--- src/rtl/life_pkg.sv ---
// Shared types and constants for the Game-of-Life generation sequencer.
// Holds the sequencer state enum, default board size, default rule masks and
// the neighbour offset table indexed by the fetch step k (0 = centre cell).
package life_pkg;

    typedef enum logic [2:0] {
        IDLE,
        FETCH,
        DRAIN,
        WRITE,
        SWAP,
        DONE
    } seq_state_t;

    localparam int BOARD_ROWS = 8;
    localparam int BOARD_COLS = 8;

    // Bit n set: a cell with n live neighbours is born / survives.
    localparam logic [8:0] BIRTH_MASK_DEF   = 9'b000001000;
    localparam logic [8:0] SURVIVE_MASK_DEF = 9'b000001100;

    typedef struct packed {
        logic signed [1:0] drow;
        logic signed [1:0] dcol;
    } nbr_off_t;

    localparam int NBR_COUNT = 9;

    // Entry 0 is the centre cell; 1..8 walk the neighbours row-major.
    localparam nbr_off_t NBR_OFFSET [NBR_COUNT] = '{
        '{drow:  2'sd0, dcol:  2'sd0},
        '{drow: -2'sd1, dcol: -2'sd1},
        '{drow: -2'sd1, dcol:  2'sd0},
        '{drow: -2'sd1, dcol:  2'sd1},
        '{drow:  2'sd0, dcol: -2'sd1},
        '{drow:  2'sd0, dcol:  2'sd1},
        '{drow:  2'sd1, dcol: -2'sd1},
        '{drow:  2'sd1, dcol:  2'sd0},
        '{drow:  2'sd1, dcol:  2'sd1}
    };

endpackage

--- src/rtl/life_nbr_addr.sv ---
// Neighbour address generator: cell (row_i, col_i) plus offset step k_i gives the
// toroidally wrapped board address (row_o, col_o). Purely combinational.
// Ports: row_i/col_i cell coordinates, k_i fetch step 0..8, row_o/col_o wrapped address.
module life_nbr_addr
    import life_pkg::*;
#(
    parameter int  ROWS = BOARD_ROWS,
    parameter int  COLS = BOARD_COLS,
    localparam int RW   = $clog2(ROWS),
    localparam int CW   = $clog2(COLS)
) (
    input  logic [RW-1:0] row_i,
    input  logic [CW-1:0] col_i,
    input  logic [3:0]    k_i,
    output logic [RW-1:0] row_o,
    output logic [CW-1:0] col_o
);

    nbr_off_t off;

    always_comb begin
        off = '0;
        if (k_i < 4'(NBR_COUNT)) begin
            off = NBR_OFFSET[k_i];
        end
        // Power-of-two board: sign-extend the offset and let the add truncate,
        // which is exactly the toroidal wrap.
        row_o = row_i + RW'($signed(off.drow));
        col_o = col_i + CW'($signed(off.dcol));
    end

endmodule

--- src/rtl/life_generation_sequencer.sv ---
// Computes one Game-of-Life generation: for each cell (row-major) reads the cell and
// its 8 toroidal neighbours from the current bank, applies the birth/survive masks,
// writes the result to the shadow bank, then pulses swap and done.
// Ports: start/busy/done handshake, rd_* current-bank read port (1-cycle latency),
// wr_* shadow-bank write port, swap bank exchange pulse, generation counter.
module life_generation_sequencer
    import life_pkg::*;
#(
    parameter int         ROWS         = BOARD_ROWS,
    parameter int         COLS         = BOARD_COLS,
    parameter logic [8:0] BIRTH_MASK   = BIRTH_MASK_DEF,
    parameter logic [8:0] SURVIVE_MASK = SURVIVE_MASK_DEF,
    localparam int        RW           = $clog2(ROWS),
    localparam int        CW           = $clog2(COLS)
) (
    input  logic          clk,
    input  logic          rst,
    input  logic          start,
    output logic          busy,
    output logic          done,
    output logic          rd_en,
    output logic [RW-1:0] rd_row,
    output logic [CW-1:0] rd_col,
    input  logic          rd_data,
    output logic          wr_en,
    output logic [RW-1:0] wr_row,
    output logic [CW-1:0] wr_col,
    output logic          wr_data,
    output logic          swap,
    output logic [15:0]   generation
);

    seq_state_t    state_q, state_d;
    logic [RW-1:0] row_q, row_d;
    logic [CW-1:0] col_q, col_d;
    logic [3:0]    k_q, k_d;
    logic          alive_q, alive_d;
    logic [3:0]    count_q, count_d;
    logic [15:0]   generation_q, generation_d;

    logic          rd_en_q, rd_en_d;
    logic [RW-1:0] rd_row_q, rd_row_d;
    logic [CW-1:0] rd_col_q, rd_col_d;
    logic          wr_en_q, wr_en_d;
    logic [RW-1:0] wr_row_q, wr_row_d;
    logic [CW-1:0] wr_col_q, wr_col_d;
    logic          wr_data_q, wr_data_d;
    logic          swap_q, swap_d;
    logic          done_q, done_d;
    logic          busy_q, busy_d;

    logic [RW-1:0] nbr_row;
    logic [CW-1:0] nbr_col;

    // Address is generated from the next-state cell/k so the read strobe and
    // its address come out of registers together.
    life_nbr_addr #(
        .ROWS (ROWS),
        .COLS (COLS)
    ) u_nbr_addr (
        .row_i (row_d),
        .col_i (col_d),
        .k_i   (k_d),
        .row_o (nbr_row),
        .col_o (nbr_col)
    );

    always_comb begin
        state_d      = state_q;
        row_d        = row_q;
        col_d        = col_q;
        k_d          = k_q;
        alive_d      = alive_q;
        count_d      = count_q;
        generation_d = generation_q;

        unique case (state_q)
            IDLE: begin
                if (start) begin
                    state_d = FETCH;
                    row_d   = '0;
                    col_d   = '0;
                    k_d     = '0;
                    count_d = '0;
                end
            end
            FETCH: begin
                // Data arriving now belongs to the read issued at step k_q-1.
                if (k_q == 4'd1) begin
                    alive_d = rd_data;
                end else if (k_q != 4'd0) begin
                    count_d = count_q + {3'b000, rd_data};
                end
                if (k_q == 4'd8) begin
                    state_d = DRAIN;
                end else begin
                    k_d = k_q + 4'd1;
                end
            end
            DRAIN: begin
                count_d = count_q + {3'b000, rd_data};
                state_d = WRITE;
            end
            WRITE: begin
                k_d     = '0;
                count_d = '0;
                state_d = FETCH;
                if (col_q == CW'(COLS - 1)) begin
                    col_d = '0;
                    row_d = row_q + RW'(1);
                    if (row_q == RW'(ROWS - 1)) begin
                        state_d = SWAP;
                    end
                end else begin
                    col_d = col_q + CW'(1);
                end
            end
            SWAP: begin
                generation_d = generation_q + 16'd1;
                state_d      = DONE;
            end
            DONE: begin
                state_d = IDLE;
            end
            default: begin
                state_d = IDLE;
            end
        endcase

        // Registered outputs: strobes follow the next state, addresses hold
        // whenever their strobe is low.
        rd_en_d   = (state_d == FETCH);
        rd_row_d  = rd_en_d ? nbr_row : rd_row_q;
        rd_col_d  = rd_en_d ? nbr_col : rd_col_q;
        wr_en_d   = (state_d == WRITE);
        wr_row_d  = wr_en_d ? row_d : wr_row_q;
        wr_col_d  = wr_en_d ? col_d : wr_col_q;
        wr_data_d = wr_data_q;
        if (wr_en_d) begin
            wr_data_d = alive_d ? SURVIVE_MASK[count_d] : BIRTH_MASK[count_d];
        end
        swap_d = (state_d == SWAP);
        done_d = (state_d == DONE);
        busy_d = (state_d != IDLE);
    end

    always_ff @(posedge clk or posedge rst) begin
        if (rst) begin
            state_q      <= IDLE;
            row_q        <= '0;
            col_q        <= '0;
            k_q          <= '0;
            alive_q      <= 1'b0;
            count_q      <= '0;
            generation_q <= '0;
            rd_en_q      <= 1'b0;
            rd_row_q     <= '0;
            rd_col_q     <= '0;
            wr_en_q      <= 1'b0;
            wr_row_q     <= '0;
            wr_col_q     <= '0;
            wr_data_q    <= 1'b0;
            swap_q       <= 1'b0;
            done_q       <= 1'b0;
            busy_q       <= 1'b0;
        end else begin
            state_q      <= state_d;
            row_q        <= row_d;
            col_q        <= col_d;
            k_q          <= k_d;
            alive_q      <= alive_d;
            count_q      <= count_d;
            generation_q <= generation_d;
            rd_en_q      <= rd_en_d;
            rd_row_q     <= rd_row_d;
            rd_col_q     <= rd_col_d;
            wr_en_q      <= wr_en_d;
            wr_row_q     <= wr_row_d;
            wr_col_q     <= wr_col_d;
            wr_data_q    <= wr_data_d;
            swap_q       <= swap_d;
            done_q       <= done_d;
            busy_q       <= busy_d;
        end
    end

    assign busy       = busy_q;
    assign done       = done_q;
    assign rd_en      = rd_en_q;
    assign rd_row     = rd_row_q;
    assign rd_col     = rd_col_q;
    assign wr_en      = wr_en_q;
    assign wr_row     = wr_row_q;
    assign wr_col     = wr_col_q;
    assign wr_data    = wr_data_q;
    assign swap       = swap_q;
    assign generation = generation_q;

endmodule

--- config.mk ---
export PLATFORM = asap7
export DESIGN_NAME = life_generation_sequencer
export DESIGN_NICKNAME = d
export VERILOG_FILES = /design/src/rtl/life_pkg.sv /design/src/rtl/life_nbr_addr.sv /design/src/rtl/life_generation_sequencer.sv
export SDC_FILE = /design/constraint.sdc
export NUM_CORES = 1
export LEC_CHECK = 0
export ABC_AREA = 1
export BUFFER_PORTS_ARGS = -buffer_cell BUFx2_ASAP7_75t_R
export CAP_MARGIN = 40
export CORE_ASPECT_RATIO = 0.7
export CORE_MARGIN = 2
export CORE_UTILIZATION = 40
export CORNER = WC
export DETAILED_ROUTE_END_ITERATION = 10
export RECOVER_POWER = 100
export SYNTH_ARGS = -nofsm -noshare
export SYNTH_HDL_FRONTEND = slang
export SYNTH_SLANG_ARGS = --single-unit
--- constraint.sdc ---
# times in ps, capacitances in fF
create_clock -name clk -period 1330 [get_ports clk]
set_input_delay 199.5 -clock clk [delete_from_list [all_inputs] [get_ports clk]]
set_output_delay 199.5 -clock clk [all_outputs]
set_load 1 [all_outputs]
Word-level counts from Yosys, hierarchy flattened --
Memories as Yosys holds them, arrays and structs flattened. Cells that the tools add are included.
Word-level totals: register bits 52, bits in read-only memories 96, input port bits 4, output and inout port bits 34, word-level logic and storage cells 72, memories kept 3
Memories:
- (no name shown) | words 16, bits a word 4, read ports 1, clocked after memory_dff 0, wr ports 0, RTL line life_nbr_addr.sv:24 | off = NBR_OFFSET[k_i];
- (no name shown) | words 16, bits a word 1, read ports 1, clocked after memory_dff 0, wr ports 0, RTL line life_generation_sequencer.sv:140 | wr_data_d = alive_d ? SURVIVE_MASK[count_d] : BIRTH_MASK[count_d];
- (no name shown) | words 16, bits a word 1, read ports 1, clocked after memory_dff 0, wr ports 0, RTL line life_generation_sequencer.sv:140
Operators by class: $add $sub $neg 7, magnitude comparators 3, equal/unequal tests 12, muxes and demuxes 26, bitwise logic cells 1, reductions and logical operators 3
Operators by type and width (number):
- $mux W4 | 8
- $mux W3 | 8
- $add A16 B1 Y16 const B | 1
- $pmux W4 S4 | 1
- $eq A3 B3 Y1 const B | 5
- $pmux W3 S5 | 1
- $pmux W3 S2 | 2
- $pmux W4 S3 | 1
- $eq A3 B2 Y1 const B | 3
- $add A3 B1 Y3 const B | 2
- $add A3 B3 Y3 | 2
- $eq A3 B1 Y1 const B | 2
- $ge A5 B5 Y1 const B | 1
- $lt A4 B5 Y1 const B | 1
- $mux W1 | 5
- $not A4 Y5 | 1
- $add A4 B1 Y4 | 1
- $add A4 B1 Y4 const B | 1
- $eq A4 B1 Y1 const B | 1
- $eq A4 B4 Y1 const B | 1
- $lt A4 B4 Y1 const B | 1
- $reduce_bool A4 Y1 | 1
- $logic_not A3 Y1 | 1
- $reduce_bool A3 Y1 | 1

Logic depth before layout (Yosys ltp) --
Gate-level depths: netlist of the first run.
depth after elaboration 9, mapped depth 16, depth with buffers taken out 15

Hierarchy --
Synthesis of the first run repeated with hierarchy kept, for this count alone.
Unflattened totals: cells, all modules 346, area, all modules 47.268 sq um
By module, submodules not included:
- life_generation_sequencer | times used 1, cells an instance 286, area an instance 41.145 sq um, sequential area each 19.712 sq um
- life_nbr_addr | times used 1, cells an instance 60, area an instance 6.124 sq um, sequential area each 0.000 sq um

Worst setup path after synthesis of the first run --
Ideal clock, no wire load.
path kind in2reg, start input start, end register rd_row_q[2] (netlist: rd_row[2]), setup time 37.0 ps, arrival time 606.2 ps, setup slack 686.8 ps, stages 14, path buffers 0, cells stage by stage OAI21x1 > OAI21x1 > NAND2x2 > INVx2 > NAND2x1 > NOR2x2 > OAI21x1 > INVx1 > FAx1 > INVx1 > NAND3x1 > NAND2x1 > XNOR2x1 > OAI21x1
Between the ends: longest elaborated chain between the ends 8
RTL lines:
- start, declared | RTL line life_generation_sequencer.sv:18 | input logic start,
- $mux W4 (*) | RTL line life_generation_sequencer.sv:79 | if (start) begin
- $pmux W4 S3 (*) | RTL line life_generation_sequencer.sv:77 | unique case (state_q)
- named net k_d[2] | RTL line life_generation_sequencer.sv:36 | logic [3:0] k_q, k_d;
- $not A4 Y5 (implied by the code) | RTL line life_nbr_addr.sv:24
- $mem_v2 Z16 W4
- $mux W4 (implied by the code) (2 in a row) | RTL line life_nbr_addr.sv:24
- $mux W4 (*) | RTL line life_nbr_addr.sv:23 | if (k_i < 4'(NBR_COUNT)) begin
- $add A3 B3 Y3 (*) | RTL line life_nbr_addr.sv:28 | row_o = row_i + RW'($signed(off.drow));
- end signal, assigned | RTL line life_generation_sequencer.sv:175 | rd_row_q <= rd_row_d;
- end, declared | RTL line life_generation_sequencer.sv:42 | logic [RW-1:0] rd_row_q, rd_row_d;
Mark *: on every way through the listed nets, which the timed path passes. The rest lies on a longest branch. The select of a mux whose other input is x is not followed. A chain may end at the register's enable or synchronous reset.

Worst setup path in the final report of the first run --
start register state_q[2], end register rd_row_q[2] (netlist: rd_row[2])
Between the ends: longest elaborated chain between the ends 8
RTL lines:
- start, declared | RTL line life_generation_sequencer.sv:33 | seq_state_t state_q, state_d;
- start signal, assigned | RTL line life_generation_sequencer.sv:167 | state_q <= state_d;
- $eq A3 B2 Y1 (tied with other cells) | RTL line life_generation_sequencer.sv:77
- $pmux W4 S3 (*) | RTL line life_generation_sequencer.sv:77
- named net k_d[2] | RTL line life_generation_sequencer.sv:36
- $not A4 Y5 (implied by the code) | RTL line life_nbr_addr.sv:24
- $mem_v2 Z16 W4
- $mux W4 (implied by the code) (2 in a row) | RTL line life_nbr_addr.sv:24
- $mux W4 (*) | RTL line life_nbr_addr.sv:23
- $add A3 B3 Y3 (*) | RTL line life_nbr_addr.sv:28
Marks and branches as above.

==> results.json, run 1 <==
{
  "setup_ws_ps": 526,
  "yosysWarnings": 1,
  "drtIter0Drc": 52,
  "grt_pass1_wl_mm": 1.31,
  "rrSetupSlack_ps": 526,
  "gp_congestion": 0.547,
  "slowest_stage": "DFFASRHQNx1",
  "yosys-top-cells-count": "INVx1 (71), DFFASRHQNx1 (52), NAND2x1 (33), NOR2x1 (33), OAI21x1 (25)",
  "cts_tree": "done",
  "areaGrowthSynthToFinish_pct": 13.2,
  "ios": 38,
  "worst_slew_pin_slew_ps": 261,
  "cts_sinks": 52,
  "synth_compound_area_frac": 0.147,
  "htreeDepth": 2,
  "fin_crit_sh": 0.605,
  "slew_headroom": 0.186,
  "crit_family": "simple AND/OR/NAND/NOR gates",
  "antennaDiodeCount": 0,
  "wl_um": 800,
  "dp_hpwl_um": 637,
  "viasPerCell": 5.88,
  "fin_crit_ps": 804,
  "wl_per_cell_um": 1.66,
  "postSynthCellCount": 332,
  "ant_nets": 0,
  "holdWs_ps": 105,
  "async_flop_share": 1.00,
  "synth.top_cell.area_share": 0.428,
  "vias": 2833,
  "critical_path_peak_fanout": 18,
  "clockBufferDepth": 2,
  "path_buf_inv": 4,
  "die_y_um": 13.0,
  "hold_buffers": 0,
  "worst_path_largest_cell_delay_ps": 172,
  "hold_viol": 0,
  "firstDrtPassIters": 4,
  "cts_buffers": 5,
  "setup_viol": 0,
  "first_global_vias": 2657,
  "yosys_most_used_dff": "DFFASRHQNx1",
  "rsz0062_at_grt": "false",
  "dieArea_sq_um": 218,
  "io_buffer_count": 37,
  "clk_latency_ps": 86,
  "drv_cap": 0,
  "path_cells": "INVx8 -> NOR3x1 -> OAI21x1 -> NAND2x1 -> INVx1 -> NAND2x1 -> NOR2x2 -> OAI21x1 -> INVx1 -> FAx1 -> INVx1 -> NAND3x1 -> NAND2x1 -> XNOR2x1 -> OAI21x1",
  "holdCritPathClass": "register to register",
  "fin_nets": 423,
  "root_buffer": "BUFx4",
  "grt_max_degree": 34,
  "end_kind": "register",
  "setup_tns_ps": 0,
  "syn_avg_cell_area_sq_um": 0.139,
  "synth_comb_area_leader": "simple AND/OR/NAND/NOR gates",
  "path_clk_slew_ps": 42,
  "nFillCells": 628,
  "start_kind": "register",
  "cellLeakagePower_nw": 600,
  "pwr_density_cell_nw_per_um2": 963,
  "worstPathArrival_ps": 856,
  "yosys.cell_count.top_type": "INVx1",
  "status": "complete, no violations",
  "cts_setup_buffers": 0,
  "cp.required_ps": 1382,
  "yosysTopAreaCell": "DFFASRHQNx1",
  "vdd_drop_max_mv": 0.456,
  "finClkSkew_ps": 6.33,
  "synth-adder-area-share": 0.00886,
  "yosys_register_bits": 52,
  "drive_above_1_share": 0.194,
  "die_w_um": 16.8,
  "critPathKind": "register to register",
  "cts.repair.resized": 0,
  "overflow": 0,
  "syn-cell-area_sq_um": 46.1,
  "max_freq_mhz": 1240,
  "synth.distinct_cells": 37,
  "synth_xor_xnor_area_share": 0.0595,
  "coreArea_sq_um": 110,
  "slew_violations": 0,
  "rows": 32,
  "synth_area_leaders": "DFFASRHQNx1 (43%), INVx1 (6.7%), OAI21x1 (6.3%), NAND2x1 (6.3%), NOR2x1 (6.3%)",
  "seq_area_frac_synth": 0.428,
  "start_util": 0.418,
  "drc": 0,
  "synth-simple-area-share": 0.250,
  "preCtsSetupSlack_ps": 616,
  "grtUsageTotal": 0.0465
}
## layer usage
layer | part of all wire | wire length (um) | track usage
M4 | 0.070 | 56 | 0.0168
M5 | 0.023 | 18 | 0.0104
M3 | 0.45 | 358 | 0.0844
M6 | 0 | 0 | 0
M2 | 0.46 | 367 | 0.115
M7 | 0 | 0 | 0
## power breakdown
group | switching (mW) | internal, mW | total (mW)
Clock | 0.0115 | 0.0122 | 0.0238
Sequential | 0.0000676 | 0.0232 | 0.0234
Combinational | 0.00208 | 0.000528 | 0.00307
Total | 0.0136 | 0.0360 | 0.0503
## path summary, 6_finish.rpt
path                             from        endpoint  cells past startpoint
min in group asynchronous         rst  generation[10]                      2
hold reg to reg             rd_row[1]       rd_row[1]                      2
setup reg to reg           state_q[2]       rd_row[2]                     15
max in group asynchronous         rst       wr_col[0]                      3
setup / recovery           state_q[2]       rd_row[2]                     15
hold / removal              rd_row[1]       rd_row[1]                      2
## cell type report
cell class / instances / area [sq um] / share of cell area
multi-input combinational: 192 / 21.0 / 0.402
inverter: 76 / 3.46 / 0.0662
tap: 64 / 1.87 / 0.0358
tie: 52 / 2.27 / 0.0436
sequential: 52 / 19.7 / 0.378
timing repair buffer: 38 / 2.77 / 0.0531
clock buffer: 8 / 1.09 / 0.0210
## cells in the final DEF, fill, tap and decap left out
master and instances:
INVx3 1, INVx8 1, OA21x2 5, AOI211x1 2, NAND2x2 2, AO32x1 1
NOR3x1 5, AND3x1 9, NOR2x1 36, XNOR2x1 1, AOI22x1 2, XOR2x2 16
NAND2x1 35, AND4x1 3, NOR2x2 1, AO21x1 16, FAx1 2, OR2x2 1
AOI21x1 9, TIEHIx1 52, OR2x4 1, AO22x1 1, INVx1 74, BUFx4 5
OR3x1 3, BUFx2 38, NAND3x1 9, BUFx8 1, OAI21x1 25, DFFASRHQNx1 52
BUFx10 2, AND2x2 6, AND3x2 1
## flip-flops by register name, summed over array words and instances, names as in the netlist
| name | cells |
|---|---|
| row_q | 3 |
| busy | 1 |
| rd_en | 1 |
| col_q | 3 |
| k_q | 4 |
| wr_en | 1 |
| alive_q | 1 |
| done | 1 |
| wr_row | 3 |
| generation | 16 |
| wr_col | 3 |
| rd_col | 3 |
| count_q | 4 |
| rd_row | 3 |
| state_q | 3 |
| swap | 1 |
| wr_data | 1 |
## worst min-delay path, cell delays in order (launching register included)
cell and delay [ps]:
DFFASRHQNx1 83, INVx1 16, OA21x2 36
## logic make-up after synthesis
| group | count (synthesis) |
|---|---|
| buffers and inverters | 87 |
| and+or+nand+nor | 112 |
| AOI/OAI and AO/OA | 61 |
| DFF | 52 |
| xor gates and xnor gates | 17 |
| other | 1 |
| adders and majority gates | 2 |
## per-stage QoR
step / util / cells / area [sq um] / power, mW
final: 0.474 / 482 / 52.2 / 0.0503
after global routing: 0.474 / 482 / 52.2 / 0.0521
after CTS: 0.479 / 482 / 52.7 / 0.0507
after detailed placement: 0.469 / 474 / 51.6 / 0.0273
after global placement: 0.469 / 474 / 51.6 / 0.0273
after floorplan: - / 383 / 48.3 / 0.0267
Power figures use the tool's default switching activity.
==> run 2, diff against run 1 <==
==> constraint.sdc (replaced) <==
# times in ps, capacitances in fF
create_clock -name clk -period 680 [get_ports clk]
set_input_delay 102 -clock clk [delete_from_list [all_inputs] [get_ports clk]]
set_output_delay 102 -clock clk [all_outputs]
set_load 1 [all_outputs]
==> run 2 against run 1 <==
Net effect:
- the flow now finishes with violations (slew limit)
- global-route usage about the same
- critical path depth grew 1
- setup slack got worse by 490 ps
==> results.json, run 2 (synthesized netlist as in run 1, its figures left out) <==
{
  "status": "finished with violations",
  "violations": "slew limit",
  "ios": 38,
  "die_y_um": 13.0,
  "setup_tns_ps": 0,
  "worst_path_largest_cell_delay_ps": 89,
  "holdCritPathClass": "input port to register",
  "slew_headroom": -0.493,
  "io_buffer_count": 37,
  "fin_nets": 429,
  "dieArea_sq_um": 218,
  "viasPerCell": 5.84,
  "overflow": 0,
  "grtUsageTotal": 0.0467,
  "dp_hpwl_um": 634,
  "fin_crit_ps": 645,
  "finClkSkew_ps": 6.32,
  "root_buffer": "BUFx4",
  "rsz0062_at_grt": "false",
  "path_clk_slew_ps": 44,
  "start_kind": "register",
  "drc": 0,
  "drive_above_1_share": 0.222,
  "start_util": 0.418,
  "first_global_vias": 2699,
  "hold_buffers": 0,
  "cts_buffers": 5,
  "grt_max_degree": 35,
  "slew_violations": 35,
  "hold_viol": 0,
  "gp_congestion": 0.550,
  "drtIter0Drc": 51,
  "coreArea_sq_um": 110,
  "clk_latency_ps": 85,
  "grt_pass1_wl_mm": 1.33,
  "ant_nets": 0,
  "cts_tree": "done",
  "drv_cap": 0,
  "vias": 2848,
  "placed_area_sq_um": 52.0,
  "path_cells": "BUFx3 -> NAND2x2 -> NOR2x2 -> AND2x2 -> INVx1 -> AND2x2 -> NAND2x1 -> NOR2x2 -> OAI21x1 -> INVx1 -> FAx1 -> INVx1 -> NAND3x1 -> NAND2x1 -> XNOR2x1 -> OAI21x1",
  "worstPathArrival_ps": 701,
  "wl_um": 803,
  "path_common_cell": "INVx1",
  "firstDrtPassIters": 2,
  "power_mw": 0.0899,
  "largest_reg_flops": 16,
  "vdd_drop_max_mv": 1.06,
  "areaGrowthSynthToFinish_pct": 14.9,
  "rows": 32,
  "max_freq_mhz": 1550,
  "antennaDiodeCount": 0,
  "cellLeakagePower_nw": 622,
  "cts_sinks": 52,
  "critPathKind": "register to register",
  "nFillCells": 605,
  "whs_path_depth": 2,
  "setup_viol": 0,
  "clockBufferDepth": 2,
  "final_common_cell": "INVx1",
  "slowest_stage": "DFFASRHQNx1",
  "cp.required_ps": 736,
  "end_kind": "register",
  "critical_path_peak_fanout": 7,
  "pwr_density_cell_nw_per_um2": 1700,
  "fin_crit_sh": 0.949,
  "final_area_sq_um": 53.0,
  "worst_slew_pin_slew_ps": 478,
  "reg2reg_depth": 16,
  "dp.cells": 479,
  "wl_per_cell_um": 1.65,
  "final_cells": 488,
  "die_w_um": 16.8,
  "mostFrequentLayoutCells": "INVx1 (72), DFFASRHQNx1 (52), TIEHIx1 (52)",
  "htreeDepth": 2
}
-- run 2: cell types whose count changed in the layout (fill, tap and decap cells not counted), moves of 2 or more --
cell	before	now
BUFx10	2	0
INVx1	74	72
NAND2x1	35	33
BUFx2	38	42
NAND2x2	2	4
NOR2x1	36	33
NOR2x2	1	4
BUFx3	0	2
-- run 2: worst paths after layout --
check,startpoint,endpoint,slack (ps)
max,state_q[2],rd_row[2],35
min,rd_data,alive_q,57
max reg2reg,state_q[2],rd_row[2],35
min reg2reg,rd_col[0],rd_col[0],104
max in group asynchronous,rst,rd_row[2],305
min in group asynchronous,rst,generation[10],146
-- run 2: repair_timing --
item,in CTS,in global routing
resized for setup,0,1
setup buffers,0,1
endpoints found under the setup margin,0,1
-- run 2: routing by layer --
layer  GRT usage  wire length, um
M2         0.114              358
M3        0.0869              365
M4        0.0167               61
M5        0.0104               17
M6             0                0
M7             0                0
-- run 2: per-stage QoR --
stage	util	setup slack, ps	hold slack, ps
after floorplan	-	52.0	100
after global placement	0.472	26.3	105
after detailed placement	0.472	19.0	105
after CTS	0.480	12.5	54.7
after global routing	0.481	1.88	53.7
final	0.481	34.8	57.1
-- run 2: power by group --
part           internal [mW]  total, mW  switching [mW]
Combinational        0.00104    0.00567         0.00414
Clock                 0.0160     0.0385          0.0224
Sequential            0.0455     0.0457        0.000136
-- run 2: final cells by class --
cell class | count | area, sq um | area share
multi-input cells | 192 | 21.4 | 0.404
flip-flops and latches | 52 | 19.7 | 0.372
inverters | 76 | 3.54 | 0.0669
repair buffers | 44 | 3.31 | 0.0625
tie cells | 52 | 2.27 | 0.0430
well taps | 64 | 1.87 | 0.0352
clock buffers | 7 | 0.758 | 0.0143
clock inverters | 1 | 0.0875 | 0.00165
-- run 2: worst max-delay path, delay by kind of cell (launching register included) --
family                     cells  cell delay (ps)
DFF                            1               89
AOI/OAI and AO/OA              2               48
adders and majority gates      1               54
buffers and inverters          4              136
and+or+nand+nor                8              252
xor gates and xnor gates       1               34
==> run 3, diff against run 2 <==
--- a/config.mk
+++ b/config.mk
@@ -13,7 +13,10 @@
 export CORE_UTILIZATION = 40
 export CORNER = WC
 export DETAILED_ROUTE_END_ITERATION = 10
+export GPL_ROUTABILITY_DRIVEN = 0
 export RECOVER_POWER = 100
 export SYNTH_ARGS = -nofsm -noshare
 export SYNTH_HDL_FRONTEND = slang
+export SYNTH_HIERARCHICAL = 1
+export SYNTH_MINIMUM_KEEP_SIZE = 0
 export SYNTH_SLANG_ARGS = --single-unit
==> constraint.sdc (replaced) <==
# times in ps, capacitances in fF
create_clock -name clk -period 680 [get_ports clk]
set_input_delay 102 -clock clk [delete_from_list [all_inputs] [get_ports clk]]
set_output_delay 102 -clock clk [all_outputs]
set_load 0.5 [all_outputs]
==> run 3 against run 2 <==
Net effect:
- the flow still finishes with violations (slew limit)
- non-clock buffer count decreased by 1
- count of clock-buffer cells in the layout down 1
- sequential share of layout area fell by 0.58 points
- critical path type unchanged
- largest power group unchanged
- critical path depth is 3 lower
==> results.json, run 3 <==
{
  "cts_tree": "done",
  "critPathKind": "register to register",
  "grtUsageTotal": 0.0456,
  "setup_tns_ps": 0,
  "drtIter0Drc": 91,
  "cts_buffers": 5,
  "root_buffer": "BUFx4",
  "critical_path_peak_fanout": 6,
  "first_global_vias": 2823,
  "final_cells": 506,
  "synth_compound_area_frac": 0.169,
  "violations": "slew limit",
  "firstDrtPassIters": 2,
  "rrSetupSlack_ps": 42,
  "ios": 38,
  "async_flop_share": 1.00,
  "overflow": 0,
  "grt_pass1_wl_mm": 1.32,
  "yosysWarnings": 33,
  "die_w_um": 17.0,
  "synth.distinct_cells": 34,
  "fin_crit_ps": 638,
  "dp.cells": 498,
  "vdd_drop_max_mv": 0.684,
  "startpoint": "state_q[2]",
  "postSynthCellCount": 346,
  "htreeDepth": 2,
  "drc": 0,
  "finClkSkew_ps": 5.66,
  "utilization": 0.468,
  "largest_reg_flops": 16,
  "yosys-top-cells-count": "INVx1 (75), DFFASRHQNx1 (52), OAI21x1 (32), NAND2x1 (31), NOR2x1 (29)",
  "slew_headroom": -0.336,
  "wl_per_cell_um": 1.55,
  "setup_viol": 0,
  "viasPerCell": 5.89,
  "cts.repair.resized": 0,
  "seq_area_frac_synth": 0.417,
  "path_clk_slew_ps": 44,
  "drive_above_1_share": 0.250,
  "worstPathArrival_ps": 695,
  "antennaDiodeCount": 0,
  "yosysTopAreaCell": "DFFASRHQNx1",
  "synth.top_cell.area_share": 0.417,
  "wl_um": 783,
  "synth_area_leaders": "DFFASRHQNx1 (42%), OAI21x1 (7.9%), INVx1 (6.9%), NAND2x1 (5.7%), XOR2x2 (5.4%)",
  "areaGrowthSynthToFinish_pct": 13.8,
  "cp.required_ps": 737,
  "max_freq_mhz": 1570,
  "clockBufferDepth": 2,
  "rows": 33,
  "synth_xor_xnor_area_share": 0.0614,
  "cts_sinks": 52,
  "clk_latency_ps": 86,
  "holdCritPathClass": "input port to register",
  "reg2reg_from": "state_q[2]",
  "wl_m2_um": 339,
  "vias": 2981,
  "hold_buffers": 0,
  "mostFrequentLayoutCells": "INVx1 (81), DFFASRHQNx1 (52), TIEHIx1 (52)",
  "hold_viol": 0,
  "grt_max_degree": 34,
  "syn_avg_cell_area_sq_um": 0.137,
  "hp-start": "rd_data",
  "ant_nets": 0,
  "synth-simple-area-share": 0.240,
  "dr_wl_m4_um": 47,
  "coreArea_sq_um": 115,
  "cellLeakagePower_nw": 643,
  "final_common_cell": "INVx1",
  "fin_crit_sh": 0.939,
  "pwr_density_cell_nw_per_um2": 1850,
  "routed.top_layer": "M5",
  "synth_comb_area_leader": "simple AND/OR/NAND/NOR gates",
  "dp_hpwl_um": 626,
  "io_buffer_count": 37,
  "start_kind": "register",
  "rsz0062_at_grt": "false",
  "yosys.cell_count.top_type": "INVx1",
  "end_kind": "register",
  "start_util": 0.411,
  "synth-adder-area-share": 0,
  "yosys_register_bits": 52,
  "slew_violations": 34,
  "worst_slew_pin_slew_ps": 428,
  "drv_cap": 0,
  "cts_setup_buffers": 0,
  "die_y_um": 13.1,
  "wl_m3_um": 376,
  "status": "finished with violations",
  "dieArea_sq_um": 222,
  "yosys_most_used_dff": "DFFASRHQNx1",
  "syn-cell-area_sq_um": 47.3,
  "fin_nets": 443
}
[run 3: per-layer routing]
metal  global-route usage  vias to the layer above
M7                      0                        -
M5                 0.0117                        0
M6                      0                        0
M4                 0.0167                       35
M3                 0.0899                       97
M2                  0.104                     1680
M1                      -                     1169
[run 3: power breakdown]
part	switching [mW]	internal (mW)
Sequential	0.000741	0.0490
Clock	0.0234	0.0164
Combinational	0.00612	0.00304
[run 3: path summary, 6_finish.rpt]
path | to | cells past startpoint
max | rd_row[2] | 13
min | alive_q | 3
max reg2reg | rd_row[2] | 13
min reg2reg | generation[8] | 1
max in group asynchronous | wr_data | 3
min in group asynchronous | generation[15] | 2
[run 3: critical path, cell delays in order, from the launching register on]
cell and delay (ps):
DFFASRHQNx1 125, NAND2x1 51, NOR2x1 50, OA21x2 42, OA21x2 37, AO21x1 65
BUFx2 52, OR3x1 48, NAND2x1 27, NAND2x1 20, NAND2x1 23, XOR2x1 33
INVx1 16, OAI21x1 18
[run 3: stage by stage]
stage / setup WS [ps] / cell area, sq um / hold slack [ps] / power (mW)
2_1_floorplan: 40.0 / 49.5 / 86.3 / 0.0594
3_3_place_gp: 71.4 / 53.6 / 89.7 / 0.0611
3_5_place_dp: 63.7 / 53.6 / 91.1 / 0.0611
4_1_cts: 55.4 / 54.5 / 54.8 / 0.101
5_1_grt: 13.9 / 53.8 / 58.3 / 0.103
6_report: 41.8 / 53.8 / 57.6 / 0.0993
[run 3: cell families (layout without fill, tap and decap cells)]
family                 after synthesis  after routing
AO/OA/AOI/OAI                       72             72
XOR/XNOR                            18             18
buffers and inverters               98            141
flip-flops                          52             52
other                                1             52
AND/OR/NAND/NOR                    105            105
[run 3: final cells by class]
type                    instances  area (sq um)
flip-flops and latches         52          19.7
well taps                      66          1.92
clock buffers                   6         0.714
multi-input cells             195          21.7
fillers                       617          61.2
tie cells                      52          2.27
repair buffers                 43          3.13
clock inverters                 2         0.160
inverters                      90          4.20
